===== src/rtl/lsu_stage_pkg.sv =====
// ----------------------------------------------------------------------------
// lsu_stage_pkg
// Shared definitions for the load/store pipeline stage:
//   - FSM state encoding (IDLE=0, REQ=1, RESP=2)
//   - bit indices of the one-hot load/store type vectors from execute
//   - exception cause codes raised for misaligned accesses
// No ports (package).
// ----------------------------------------------------------------------------
package lsu_stage_pkg;

  typedef enum logic [1:0] {
    ST_IDLE = 2'd0,
    ST_REQ  = 2'd1,
    ST_RESP = 2'd2
  } lsu_state_e;

  // One-hot load type bits (EX_LS_reg_load_sign)
  localparam int LD_LB  = 0;
  localparam int LD_LH  = 1;
  localparam int LD_LW  = 2;
  localparam int LD_LBU = 3;
  localparam int LD_LHU = 4;

  // One-hot store type bits (EX_LS_reg_store_sign); bit 3 is reserved
  localparam int SD_SB = 0;
  localparam int SD_SH = 1;
  localparam int SD_SW = 2;

  // Cause codes for misaligned accesses
  localparam logic [31:0] CAUSE_LOAD_MISALIGN  = 32'd4;
  localparam logic [31:0] CAUSE_STORE_MISALIGN = 32'd6;

endpackage


===== src/rtl/lsu_stage_load_align.sv =====
// ----------------------------------------------------------------------------
// lsu_load_align
// Combinational extraction of the addressed byte/half/word from a returned
// memory word, followed by sign or zero extension according to load type.
// Ports:
//   rdata     in  DATA_LEN  word returned by data memory
//   addr_lo   in  2         low byte-address bits of the load
//   load_sign in  5         one-hot load type [0]lb [1]lh [2]lw [3]lbu [4]lhu
//   load_data out DATA_LEN  extended value for writeback
// Half-word selection uses addr_lo[1] only; word loads ignore addr_lo.
// ----------------------------------------------------------------------------
module lsu_load_align
  import lsu_stage_pkg::*;
#(
  parameter int DATA_LEN = 32
) (
  input  logic [DATA_LEN-1:0] rdata,
  input  logic [1:0]          addr_lo,
  input  logic [4:0]          load_sign,
  output logic [DATA_LEN-1:0] load_data
);

  logic [7:0]  byte_s;
  logic [15:0] half_s;

  // Select the addressed byte and half-word lanes
  always_comb begin
    byte_s = rdata[7:0];
    half_s = rdata[15:0];
    case (addr_lo)
      2'd0:    byte_s = rdata[7:0];
      2'd1:    byte_s = rdata[15:8];
      2'd2:    byte_s = rdata[23:16];
      2'd3:    byte_s = rdata[31:24];
      default: byte_s = rdata[7:0];
    endcase
    if (addr_lo[1]) begin
      half_s = rdata[31:16];
    end else begin
      half_s = rdata[15:0];
    end
  end

  // Extend the selected lane according to the load type
  always_comb begin
    load_data = rdata;
    if (load_sign[LD_LB]) begin
      load_data = {{(DATA_LEN-8){byte_s[7]}}, byte_s};
    end else if (load_sign[LD_LH]) begin
      load_data = {{(DATA_LEN-16){half_s[15]}}, half_s};
    end else if (load_sign[LD_LBU]) begin
      load_data = {{(DATA_LEN-8){1'b0}}, byte_s};
    end else if (load_sign[LD_LHU]) begin
      load_data = {{(DATA_LEN-16){1'b0}}, half_s};
    end else begin
      load_data = rdata;
    end
  end

endmodule


===== src/rtl/lsu_stage.sv =====
// ----------------------------------------------------------------------------
// lsu_stage
// Memory-access pipeline stage between execute and writeback. Non-memory
// instructions pass through in one cycle; loads and stores are captured into
// holding registers and issued on a req/gnt/rvalid data-memory port while
// LS_reg_ready is held low to stall execute.
//
// Ports:
//   clk, rst                 clock, synchronous active-high reset
//   EX_LS_reg_*              instruction bundle from execute
//   LS_reg_ready             1 when the stage can accept (FSM in IDLE)
//   mem_req/mem_gnt          request handshake
//   mem_we/addr/wdata/wstrb  request payload (word-aligned address,
//                            lane-replicated data, byte strobes)
//   mem_rvalid/mem_rdata     load response
//   LS_WB_reg_*              registered result bundle to writeback
//
// Build option: LSU_MISALIGN_EXC_EN
//   defined   - misaligned lh/lhu/sh/lw/sw raise an exception in one cycle
//               (cause 4 load / 6 store) without touching memory
//   undefined - low address bits are ignored for alignment and the access
//               proceeds normally
// ----------------------------------------------------------------------------
module lsu_stage
  import lsu_stage_pkg::*;
#(
  parameter int DATA_LEN = 32
) (
  input  logic                clk,
  input  logic                rst,
  input  logic                EX_LS_reg_execute_valid,
  input  logic [DATA_LEN-1:0] EX_LS_reg_dest_data,
  input  logic [DATA_LEN-1:0] EX_LS_reg_addr_load,
  input  logic [DATA_LEN-1:0] EX_LS_reg_store_data,
  input  logic [4:0]          EX_LS_reg_load_sign,
  input  logic [3:0]          EX_LS_reg_store_sign,
  input  logic [4:0]          EX_LS_reg_rd,
  input  logic                EX_LS_reg_dest_wen,
  input  logic                EX_LS_reg_unusual_flag,
  input  logic [DATA_LEN-1:0] EX_LS_reg_cause,
  output logic                LS_reg_ready,
  output logic                mem_req,
  input  logic                mem_gnt,
  output logic                mem_we,
  output logic [DATA_LEN-1:0] mem_addr,
  output logic [DATA_LEN-1:0] mem_wdata,
  output logic [3:0]          mem_wstrb,
  input  logic                mem_rvalid,
  input  logic [DATA_LEN-1:0] mem_rdata,
  output logic                LS_WB_reg_valid,
  output logic [4:0]          LS_WB_reg_rd,
  output logic [DATA_LEN-1:0] LS_WB_reg_dest_data,
  output logic                LS_WB_reg_dest_wen,
  output logic                LS_WB_reg_unusual_flag,
  output logic [DATA_LEN-1:0] LS_WB_reg_cause
);

  lsu_state_e state_r, state_n;

  // Holding registers for the in-flight memory instruction
  logic [DATA_LEN-1:0] hold_addr_r;
  logic [DATA_LEN-1:0] hold_wdata_r;
  logic [3:0]          hold_wstrb_r;
  logic                hold_is_store_r;
  logic [4:0]          hold_load_sign_r;
  logic [4:0]          hold_rd_r;
  logic                hold_wen_r;
  logic [DATA_LEN-1:0] hold_dest_data_r;
  logic [DATA_LEN-1:0] hold_cause_r;

  // Writeback bundle registers and their next values
  logic                wb_valid_r, wb_valid_n;
  logic [4:0]          wb_rd_r, wb_rd_n;
  logic [DATA_LEN-1:0] wb_data_r, wb_data_n;
  logic                wb_wen_r, wb_wen_n;
  logic                wb_flag_r, wb_flag_n;
  logic [DATA_LEN-1:0] wb_cause_r, wb_cause_n;

  logic                is_store_s;
  logic                is_load_s;
  logic                is_mem_s;
  logic                misalign_s;
  logic                capture_s;
  logic [DATA_LEN-1:0] fmt_wdata_s;
  logic [3:0]          fmt_wstrb_s;
  logic [DATA_LEN-1:0] load_data_s;

  // store_sign[3] is reserved and intentionally has no effect
  logic unused_store_sign_s;
  assign unused_store_sign_s = EX_LS_reg_store_sign[3];

  // A store takes priority when both load and store types are flagged
  assign is_store_s = |EX_LS_reg_store_sign[2:0];
  assign is_load_s  = (|EX_LS_reg_load_sign) & ~is_store_s;
  assign is_mem_s   = is_store_s | is_load_s;

  // Format store data and byte strobes from the low address bits
  always_comb begin
    fmt_wdata_s = EX_LS_reg_store_data;
    fmt_wstrb_s = 4'b1111;
    if (EX_LS_reg_store_sign[SD_SB]) begin
      fmt_wdata_s = {4{EX_LS_reg_store_data[7:0]}};
      fmt_wstrb_s = 4'b0001 << EX_LS_reg_addr_load[1:0];
    end else if (EX_LS_reg_store_sign[SD_SH]) begin
      fmt_wdata_s = {2{EX_LS_reg_store_data[15:0]}};
      fmt_wstrb_s = 4'b0011 << {EX_LS_reg_addr_load[1], 1'b0};
    end else begin
      fmt_wdata_s = EX_LS_reg_store_data;
      fmt_wstrb_s = 4'b1111;
    end
  end

  // Detect misaligned half/word accesses when the exception option is built in
  always_comb begin
    misalign_s = 1'b0;
`ifdef LSU_MISALIGN_EXC_EN
    if (is_store_s) begin
      if (EX_LS_reg_store_sign[SD_SB]) begin
        misalign_s = 1'b0;
      end else if (EX_LS_reg_store_sign[SD_SH]) begin
        misalign_s = EX_LS_reg_addr_load[0];
      end else begin
        misalign_s = |EX_LS_reg_addr_load[1:0];
      end
    end else if (is_load_s) begin
      if (EX_LS_reg_load_sign[LD_LH] | EX_LS_reg_load_sign[LD_LHU]) begin
        misalign_s = EX_LS_reg_addr_load[0];
      end else if (EX_LS_reg_load_sign[LD_LW]) begin
        misalign_s = |EX_LS_reg_addr_load[1:0];
      end else begin
        misalign_s = 1'b0;
      end
    end else begin
      misalign_s = 1'b0;
    end
`else
    misalign_s = 1'b0;
`endif
  end

  lsu_load_align #(
    .DATA_LEN (DATA_LEN)
  ) u_load_align (
    .rdata     (mem_rdata),
    .addr_lo   (hold_addr_r[1:0]),
    .load_sign (hold_load_sign_r),
    .load_data (load_data_s)
  );

  // Next-state and writeback-bundle selection
  always_comb begin
    state_n    = state_r;
    capture_s  = 1'b0;
    wb_valid_n = 1'b0;
    wb_rd_n    = wb_rd_r;
    wb_data_n  = wb_data_r;
    wb_wen_n   = wb_wen_r;
    wb_flag_n  = wb_flag_r;
    wb_cause_n = wb_cause_r;
    case (state_r)
      ST_IDLE: begin
        if (EX_LS_reg_execute_valid) begin
          if (EX_LS_reg_unusual_flag || !is_mem_s) begin
            // Already-excepted or non-memory instruction: pass straight through
            wb_valid_n = 1'b1;
            wb_rd_n    = EX_LS_reg_rd;
            wb_data_n  = EX_LS_reg_dest_data;
            wb_wen_n   = EX_LS_reg_dest_wen;
            wb_flag_n  = EX_LS_reg_unusual_flag;
            wb_cause_n = EX_LS_reg_cause;
          end else if (misalign_s) begin
            wb_valid_n = 1'b1;
            wb_rd_n    = EX_LS_reg_rd;
            wb_data_n  = EX_LS_reg_dest_data;
            wb_wen_n   = 1'b0;
            wb_flag_n  = 1'b1;
            wb_cause_n = is_store_s ? CAUSE_STORE_MISALIGN : CAUSE_LOAD_MISALIGN;
          end else begin
            capture_s = 1'b1;
            state_n   = ST_REQ;
          end
        end else begin
          state_n = ST_IDLE;
        end
      end
      ST_REQ: begin
        // A same-cycle rvalid here is deliberately ignored
        if (mem_gnt) begin
          if (hold_is_store_r) begin
            wb_valid_n = 1'b1;
            wb_rd_n    = hold_rd_r;
            wb_data_n  = hold_dest_data_r;
            wb_wen_n   = 1'b0;
            wb_flag_n  = 1'b0;
            wb_cause_n = hold_cause_r;
            state_n    = ST_IDLE;
          end else begin
            state_n = ST_RESP;
          end
        end else begin
          state_n = ST_REQ;
        end
      end
      ST_RESP: begin
        if (mem_rvalid) begin
          wb_valid_n = 1'b1;
          wb_rd_n    = hold_rd_r;
          wb_data_n  = load_data_s;
          wb_wen_n   = hold_wen_r;
          wb_flag_n  = 1'b0;
          wb_cause_n = hold_cause_r;
          state_n    = ST_IDLE;
        end else begin
          state_n = ST_RESP;
        end
      end
      default: begin
        state_n = ST_IDLE;
      end
    endcase
  end

  // State, writeback bundle and holding registers
  always_ff @(posedge clk) begin
    if (rst) begin
      state_r          <= ST_IDLE;
      wb_valid_r       <= 1'b0;
      wb_rd_r          <= 5'd0;
      wb_data_r        <= '0;
      wb_wen_r         <= 1'b0;
      wb_flag_r        <= 1'b0;
      wb_cause_r       <= '0;
      hold_addr_r      <= '0;
      hold_wdata_r     <= '0;
      hold_wstrb_r     <= 4'b0000;
      hold_is_store_r  <= 1'b0;
      hold_load_sign_r <= 5'd0;
      hold_rd_r        <= 5'd0;
      hold_wen_r       <= 1'b0;
      hold_dest_data_r <= '0;
      hold_cause_r     <= '0;
    end else begin
      state_r    <= state_n;
      wb_valid_r <= wb_valid_n;
      wb_rd_r    <= wb_rd_n;
      wb_data_r  <= wb_data_n;
      wb_wen_r   <= wb_wen_n;
      wb_flag_r  <= wb_flag_n;
      wb_cause_r <= wb_cause_n;
      if (capture_s) begin
        hold_addr_r      <= EX_LS_reg_addr_load;
        hold_wdata_r     <= fmt_wdata_s;
        hold_wstrb_r     <= is_store_s ? fmt_wstrb_s : 4'b0000;
        hold_is_store_r  <= is_store_s;
        hold_load_sign_r <= EX_LS_reg_load_sign;
        hold_rd_r        <= EX_LS_reg_rd;
        hold_wen_r       <= EX_LS_reg_dest_wen;
        hold_dest_data_r <= EX_LS_reg_dest_data;
        hold_cause_r     <= EX_LS_reg_cause;
      end
    end
  end

  // Memory port is driven only from holding registers, so it stays stable until grant
  assign mem_req   = (state_r == ST_REQ);
  assign mem_we    = mem_req & hold_is_store_r;
  assign mem_addr  = {hold_addr_r[DATA_LEN-1:2], 2'b00};
  assign mem_wdata = hold_wdata_r;
  assign mem_wstrb = hold_wstrb_r;

  assign LS_reg_ready           = (state_r == ST_IDLE);
  assign LS_WB_reg_valid        = wb_valid_r;
  assign LS_WB_reg_rd           = wb_rd_r;
  assign LS_WB_reg_dest_data    = wb_data_r;
  assign LS_WB_reg_dest_wen     = wb_wen_r;
  assign LS_WB_reg_unusual_flag = wb_flag_r;
  assign LS_WB_reg_cause        = wb_cause_r;

endmodule


===== config.mk =====
export PLATFORM = ihp-sg13g2
export DESIGN_NAME = lsu_stage
export DESIGN_NICKNAME = d
export VERILOG_FILES = /design/src/rtl/lsu_stage_pkg.sv /design/src/rtl/lsu_stage_load_align.sv /design/src/rtl/lsu_stage.sv
export SDC_FILE = /design/constraint.sdc
export NUM_CORES = 1
export LEC_CHECK = 0
export BUFFER_PORTS_ARGS = -buffer_cell sg13g2_buf_2
export CAP_MARGIN = 30
export CELL_PAD_IN_SITES_DETAIL_PLACEMENT = 0
export CELL_PAD_IN_SITES_GLOBAL_PLACEMENT = 1
export CORE_MARGIN = 20
export CORE_UTILIZATION = 46
export CTS_CLUSTER_DIAMETER = 150
export DETAILED_ROUTE_END_ITERATION = 16
export HOLD_SLACK_MARGIN = 0.1
export PLACE_DENSITY_LB_ADDON = 0.1
export SLEW_MARGIN = 10
export SYNTH_ARGS = -nofsm -noshare
export SYNTH_HDL_FRONTEND = slang
export SYNTH_SLANG_ARGS = --single-unit
export TNS_END_PERCENT = 100

===== constraint.sdc =====
create_clock -name clk -period 2.2 [get_ports clk]
set_input_delay 0.44 -clock clk [delete_from_list [all_inputs] [get_ports clk]]
set_output_delay 0.44 -clock clk [all_outputs]
set_load 0.02 [all_outputs]

==> flow_summary.toml, run 1 <==
[clock_network]
cts_made_buffers = 33
cts_root_buf = "buf_8"
cts_tree = "built"
clk_path_buf_depth = 3
cts_sinks = 217
cts.repair.resized = 0
clkTransAtPathRegs_ps = 30
holdBufCountCts = 0
htree_levels = 2
postCtsSetupRepairBufs = 0
clkLatencyLatePin_ps = 310

[power]
p_per_area_nw_per_um2 = 379
clkPwrFrac = 0.318
peakVddDrop_mv = 20.6
share_comb_of_total_power = 0.116
p_int_mw = 8.21
p_leak_nw = 1300
power_frac_seq = 0.566
p_sw_frac = 0.191
p_sw_mw = 1.94

[floorplanning]
io_pins = 324
num_rows = 56
die_w_um = 255
die-area_sq_um = 65100
nWellTaps = 0
design.core.area_sq_um = 45400
initial_core_util = 0.469
die_h_um = 255

[global_routing]
grt_overflow_total = 0
grt_pass1_wl_mm = 77.1
grt_pass1_vias = 10900
antenna_found_initial = 0
grt_max_degree = 9
grt_use_total = 0.102

[final_layout]
area_delta_synth_final_pct = 25.8
final_cell_mix = "buf_2, nand2_1, dfrbpq_1, tiehi, a21oi_1"
fin_util = 0.590
drive_gt1_frac = 0.200
fillCellCount = 2556
final_common_cell = "buf_2"
antenna_cells = 0
nets = 2097

[setup_path]
cp.required_ps = 2380
r2r-end = "LS_WB_reg_dest_data[12]"
r2r_slack_ps = 300
critPathKind = "flop to flop"
start_kind = "flop"
r2r_start = "state_r[1]"
cp.arrival_ps = 2080
crit_fanout = 8
critPathCaptureType = "flop"
reg2reg_depth = 8

[logic_synthesis]
ys_seq_area_frac = 0.499
synth_cell_type_count = 32
synth.avg_cell_area_sq_um = 16.1
ys_ff_latch = 217
syn_inst = 1322
yosys.area.top_type = "dfrbpq_1"
synth_area_leaders = "dfrbpq_1, nand2_1, a21oi_1"
synthDominantCellAreaShare = 0.499
yosysWarnings = 1
netlist_area_sq_um = 21300

[timing]
finalCriticalPeriod_ps = 1900
drv_fanout = 0
fmax_mhz = 527
relSlewSlack = 0.763
worstMarginPinSlew_ps = 594
rsz0062_at_grt = "false"
hold_violations = 0
finClkSkew_ps = 16.9
timing.setup.tns_ps = 0
drv_slew = 0
timing.final.crit_share = 0.863
setup_viol = 0

[min_path]
hold_start = "hold_addr_r[20]"
min_path_cells = 2
whs_endpoint = "hold_addr_r[20]"
hold_class = "flop to flop"

[routing]
finalWirelength_mm = 51.4
viasPerCell = 5.35
dr.pass1.iters = 4
ant_nets = 0
wirelength_metal2_mm = 26.9
metal3_length_mm = 23.8
wl_metal4_um = 647
wl_per_cell_um = 26.8
vias = 10300
drtIter0Drc = 424
drc = 0

[placement]
dp_hpwl_mm = 42.4
io_buffers = 320
gp_congestion = 0.584

[flow_run]
cap_violations = 0

[outcome]
outcome = "finished, final reports clean"
==> state kept, by name (all words and copies together), names as in the netlist <==
register,cells
LS_WB_reg_cause,32
LS_WB_reg_dest_data,32
hold_addr_r,32
hold_cause_r,32
hold_dest_data_r,32
mem_wdata,32
LS_WB_reg_rd,5
hold_rd_r,5
hold_load_sign_r,4
mem_wstrb,4
state_r,2
LS_WB_reg_dest_wen,1
LS_WB_reg_unusual_flag,1
LS_WB_reg_valid,1
hold_is_store_r,1
hold_wen_r,1
==> power by group through the flow <==
stage	Clock, mW	Combinational (mW)	Sequential [mW]
2_1_floorplan	0	0.694	5.85
3_3_place_gp	0	1.17	5.78
3_5_place_dp	0	1.18	5.79
4_1_cts	3.27	1.18	5.74
5_1_grt	3.41	1.31	5.76
6_report	3.23	1.18	5.74
==> Yosys cell counts <==
master and count:
nor3_2 2, nor2_2 2, and4_1 1, and3_1 8
dfrbpq_1 217, nor2b_2 2, a21oi_2 2, nand3_1 35
tiehi 1, nand2_1 276, buf_4 9, nor3_1 71
nand4_1 2, buf_1 78, and2_1 2, nor2b_1 42
mux2_1 61, nor4_2 2, a21oi_1 212, buf_16 1
nor4_1 2, nand2b_1 11, nand3b_1 3, o21ai_1 76
a221oi_1 10, nor2_1 123, buf_8 33, nand2b_2 1
inv_1 5, buf_2 23, mux4_1 8, tielo 1
==> critical path: stages, from the launching register on <==
cell and delay [ps]:
dfrbpq_1 220, nor2b_1 160, nand2_1 80, nand4_1 500, buf_8 220, buf_1 210
buf_1 200, o21ai_1 130, a21oi_1 50
==> stage by stage <==
| step | hold WS [ps] | total power, mW | cells | instance area [sq um] | worst slack, ps |
|---|---|---|---|---|---|
| finish | 295 | 10.2 | 1916 | 26800 | 301 |
| global route | 279 | 10.5 | 1916 | 26800 | 91.5 |
| CTS | 288 | 10.2 | 1916 | 26800 | 223 |
| detailed placement | 291 | 6.97 | 1881 | 25300 | 9.86 |
| global placement | 283 | 6.95 | 1880 | 25300 | 241 |
| floorplan | 276 | 6.54 | 1539 | 22900 | 858 |
==> cell type report <==
class | count | area (sq um) | area share
Sequential cell | 217 | 10600 | 0.397
Multi-Input combinational cell | 954 | 8890 | 0.332
Timing Repair Buffer | 486 | 4210 | 0.157
Tie cell | 219 | 1590 | 0.0593
Clock buffer | 34 | 1430 | 0.0535
Inverter | 5 | 27.2 | 0.00102
Clock inverter | 1 | 5.44 | 0.000203
==> how the worst max path moves through the flow <==
stage | start | end | slack, ps | cells past startpoint
5_1_grt | state_r[1] | LS_WB_reg_dest_data[21] | 90 | 8
6_report | state_r[1] | LS_WB_reg_dest_data[12] | 300 | 8
2_1_floorplan | EX_LS_reg_store_sign[1] | LS_WB_reg_dest_data[19] | 860 | 8
3_3_place_gp | EX_LS_reg_store_sign[2] | LS_WB_reg_dest_data[13] | 240 | 8
3_5_place_dp | EX_LS_reg_store_sign[2] | LS_WB_reg_dest_data[14] | 10 | 9
4_1_cts | state_r[1] | LS_WB_reg_dest_data[12] | 220 | 8
==> kinds of logic after synthesis <==
family                 Yosys count  synth area share
other                            2          0.000682
AO/OA/AOI/OAI                  300             0.131
AND/OR/NAND/NOR                585             0.220
flip-flops                     217             0.499
buffers and inverters          149            0.0825
multiplexers                    69            0.0663
==> per-layer routing <==
metal / vias up / global-route usage / share of wire
Metal5: - / 0 / 0
Metal4: 0 / 0.000668 / 0.013
Metal3: 81 / 0.171 / 0.46
Metal2: 4579 / 0.243 / 0.52
Metal1: 5591 / - / -
Power figures use the tool's default switching activity.
==> inputs of run 2 (changes only) <==
GPL_TIMING_DRIVEN = 0   (was default)
PLACE_DENSITY_LB_ADDON = 0.05   (was 0.1)
==> flow_summary.toml, run 2 (synthesis results as in run 1) <==
[outcome]
outcome = "finished, final reports clean"

[clock_network]
cts_sinks = 217
clk_path_buf_depth = 3
clkTransAtPathRegs_ps = 30
cts_made_buffers = 33
htree_levels = 2
holdBufCountCts = 0
cts_tree = "built"
postCtsSetupRepairBufs = 0
clkLatencyLatePin_ps = 310
cts_root_buf = "buf_8"

[final_layout]
antenna_cells = 0
final_common_cell = "buf_2"
final_cell_mix = "buf_2, nand2_1, dfrbpq_1, tiehi, a21oi_1"
nets = 2175
drive_gt1_frac = 0.217
area_delta_synth_final_pct = 31.2
seq_area_sq_um = 10600
multiInputGateArea_sq_um = 8890
fillCellCount = 2488

[global_routing]
grt_pass1_wl_mm = 85.6
grt_max_degree = 9
grt_pass1_vias = 11500
grt_use_total = 0.116
grt_overflow_total = 0
antenna_found_initial = 0

[timing]
worstMarginPinSlew_ps = 423
rsz0062_at_grt = "false"
holdWs_ps = 295
setup_slack_ps = 238
timing.final.crit_share = 0.892
relSlewSlack = 0.831
finalCriticalPeriod_ps = 1960
hold_violations = 0
drv_slew = 0
drv_fanout = 0
fmax_mhz = 510
finClkSkew_ps = 15.7
setup_viol = 0

[setup_path]
start_kind = "input port"
max_stage_delay_ps = 180
critPathKind = "input port to flop"
cp.arrival_ps = 2140
worstPathCellList = "buf_16 -> buf_1 -> nor4_2 -> a21oi_1 -> nand2b_1 -> buf_4 -> buf_2 -> buf_8 -> buf_2 -> buf_8 -> buf_1 -> nand2_1 -> a21oi_1"
cp_slowest_cell = "buf_2"
crit_fanout = 8
critPathCaptureType = "flop"
cp.required_ps = 2380

[routing]
wl_per_cell_um = 29.6
vias = 11000
drc = 0
dr.pass1.iters = 4
finalWirelength_mm = 59.0
viasPerCell = 5.51
drtIter0Drc = 562
ant_nets = 0

[power]
peakVddDrop_mv = 7.12
power_mw = 10.3
clkPwrFrac = 0.315
share_comb_of_total_power = 0.130
p_sw_frac = 0.196
p_per_area_nw_per_um2 = 370
p_int_mw = 8.30
p_leak_nw = 1240
power_frac_seq = 0.555
p_sw_mw = 2.02

[placement]
dp_hpwl_mm = 48.8
io_buffers = 318
dp_slack_ps = -385
gp_congestion = 0.585

[floorplanning]
io_pins = 324
num_rows = 56
die-area_sq_um = 65100
die_h_um = 255
initial_core_util = 0.469
die_w_um = 255
design.core.area_sq_um = 45400
nWellTaps = 0

[min_path]
hold_class = "flop to flop"

[flow_run]
cap_violations = 0
-- run 2: cell types whose count changed in the layout (fill, tap and decap cells not counted) --
cell    previous run  this run
buf_8              8        38
buf_4              4         9
buf_16            29        30
buf_1            147       177
buf_2            332       344
-- run 2: final cells by class --
class                           instances  share of cell area
Sequential cell                       217               0.381
Multi-Input combinational cell        954               0.318
Timing Repair Buffer                  420               0.130
Buffer                                144              0.0619
Tie cell                              219              0.0569
Clock buffer                           34              0.0513
Inverter                                5            0.000974
Clock inverter                          1            0.000195
-- run 2: critical path, delay by kind of cell --
| kind | cells | cell delay, ps |
|---|---|---|
| simple gates | 3 | 350 |
| buf+inv | 8 | 1100 |
| compound gates | 2 | 250 |
-- run 2: per-layer routing --
layer	up-vias	wire length, um	GRT usage
Metal1	5748	-	-
Metal3	193	27900	0.197
Metal4	0	1260	0.00100
Metal2	5040	29800	0.274
Metal5	-	0	0
-- run 2: metrics by stage --
stage          area [sq um]  setup TNS [ps]   util  std cells
6_report              27900               0  0.615       1994
5_1_grt               27900               0  0.615       1994
4_1_cts               27900               0  0.615       1994
3_5_place_dp          26500          -18290  0.583       1959
3_3_place_gp          25800               0  0.567       1857
2_1_floorplan         22900               0      -       1539
-- run 2: final timing paths --
path	startpoint	end	slack (ps)	cells after the start
setup / recovery	EX_LS_reg_store_sign[1]	hold_dest_data_r[28]	240	13
hold / removal	hold_addr_r[13]	hold_addr_r[13]	290	2
setup reg to reg	hold_addr_r[0]	LS_WB_reg_dest_data[23]	270	10
hold reg to reg	hold_addr_r[13]	hold_addr_r[13]	290	2
-- run 2: power by group through the flow --
stage	clock, mW	combinational [mW]	sequential [mW]
3_5_place_dp	0	1.34	5.78
6_report	3.25	1.34	5.74
2_1_floorplan	0	0.694	5.85
3_3_place_gp	0	1.26	5.77
5_1_grt	3.41	1.47	5.75
4_1_cts	3.28	1.34	5.74
-- run 2: timing repair --
action | 4_1_cts | 5_1_grt
hold endpoints to repair | 0 | 0
gates cloned | 0 | 0
setup endpoints to repair | 17 | 17
gates resized for setup | 1 | 2
==> inputs of run 3 (changes only) <==
REMOVE_ABC_BUFFERS = 1   (was default)
clock period = 2.3 ns   (was 2.2 ns; I/O delays follow)
==> flow_summary.toml, run 3 (synthesis results as in run 1) <==
[power]
p_sw_frac = 0.193
power_mw = 9.72
p_leak_nw = 1290
peakVddDrop_mv = 4.59
p_int_mw = 7.84
share_comb_of_total_power = 0.117
p_per_area_nw_per_um2 = 364
clkPwrFrac = 0.318
p_sw_mw = 1.88
power_frac_seq = 0.565

[floorplanning]
die-area_sq_um = 65100
num_rows = 56
die_w_um = 255
nWellTaps = 0
initial_core_util = 0.469
design.core.area_sq_um = 45400
die_h_um = 255
io_pins = 324

[routing]
ant_nets = 0
dr.pass1.iters = 4
finalWirelength_mm = 55.6
vias = 10600
drtIter0Drc = 533
drc = 0
viasPerCell = 5.53
wl_per_cell_um = 29.1

[setup_path]
start_kind = "input port"
r2r-end = "LS_WB_reg_dest_data[18]"
reg2reg_depth = 8
critPathCaptureType = "flop"
crit_fanout = 8
cp.arrival_ps = 2330
cp.required_ps = 2470
r2r_start = "hold_addr_r[0]"
critPathKind = "input port to flop"
r2r_slack_ps = 210

[timing]
fmax_mhz = 464
drv_fanout = 0
rsz0062_at_grt = "false"
timing.final.crit_share = 0.938
finClkSkew_ps = 11.5
relSlewSlack = 0.818
worstMarginPinSlew_ps = 456
timing.setup.tns_ps = 0
holdWs_ps = 295
setup_viol = 0
drv_slew = 0
finalCriticalPeriod_ps = 2160
hold_violations = 0

[flow_run]
cap_violations = 0

[clock_network]
clkTransAtPathRegs_ps = 30
cts_made_buffers = 33
cts_root_buf = "buf_8"
clk_path_buf_depth = 3
clkLatencyLatePin_ps = 310
htree_levels = 2
cts_sinks = 217
cts_tree = "built"

[global_routing]
grt_pass1_vias = 11000
antenna_found_initial = 0
grt_max_degree = 9
grt_use_total = 0.111
grt_pass1_wl_mm = 82.0
grt_overflow_total = 0

[min_path]
hold_class = "flop to flop"
min_path_cells = 2
hold_start = "hold_cause_r[7]"
whs_endpoint = "hold_cause_r[7]"

[final_layout]
nets = 2094
final_common_cell = "buf_2"
final_cell_mix = "buf_2, nand2_1, dfrbpq_1, tiehi, a21oi_1"
drive_gt1_frac = 0.193
antenna_cells = 0
area_delta_synth_final_pct = 25.3

[outcome]
outcome = "finished, final reports clean"

[placement]
dp_hpwl_mm = 44.7
gp_congestion = 0.594
io_buffers = 320
==> run 3: stage by stage <==
stage	utilization	worst slack, ps	area, sq um	instances
floorplan	-	-1700	21100	1395
global placement	0.529	-4370	24000	1715
detailed placement	0.555	-160	25200	1877
CTS	0.587	5.94	26700	1912
global route	0.588	11.3	26700	1913
finish	0.588	143	26700	1913
==> run 3: power by group through the flow <==
stage               Sequential, mW  Combinational, mW  Clock [mW]
floorplan                     5.63              0.507           0
global placement              5.56               1.11           0
detailed placement            5.54               1.13           0
CTS                           5.49               1.14        3.12
global route                  5.51               1.26        3.26
finish                        5.49               1.14        3.09
==> run 3: what timing repair did <==
| action | in CTS | in global routing |
|---|---|---|
| hold buffers | 0 | 0 |
| resized for setup | 0 | 4 |
| setup buffers | 0 | 1 |
| endpoints found under the setup margin | 0 | 27 |
==> run 3: layout make-up <==
| cell class | count | area (sq um) |
|---|---|---|
| clock buffers | 34 | 1430 |
| clock inverters | 1 | 5.44 |
| fillers | 2580 | 18700 |
| inverters | 5 | 27.2 |
| multi-input cells | 954 | 8890 |
| flip-flops and latches | 217 | 10600 |
| tie cells | 219 | 1590 |
| repair buffers | 483 | 4110 |
==> run 3: layer usage <==
metal   vias to the layer above  global-route usage  wire (um)
Metal5                        -                   0          6
Metal4                        2            0.000935       1050
Metal3                      156               0.187      26300
Metal2                     4824               0.262      28200
Metal1                     5591                   -          -
==> run 3: worst max-delay path by stage <==
| stage | from | to | cells past startpoint |
|---|---|---|---|
| finish | EX_LS_reg_store_sign[0] | hold_addr_r[24] | 12 |
| CTS | state_r[0] | LS_WB_reg_cause[21] | 10 |
| floorplan | state_r[0] | LS_WB_reg_dest_data[0] | 5 |
| global placement | state_r[0] | LS_WB_reg_dest_data[5] | 5 |
| global route | state_r[1] | hold_addr_r[24] | 11 |
| detailed placement | EX_LS_reg_store_sign[0] | hold_addr_r[23] | 12 |
==> run 3: critical path, stage by stage <==
cell	delay, ps
buf_2	50
buf_1	140
buf_1	230
nor4_2	80
a21oi_1	150
nor2b_2	220
buf_1	210
buf_1	190
buf_1	220
buf_1	210
nand2_1	90
a21oi_1	70
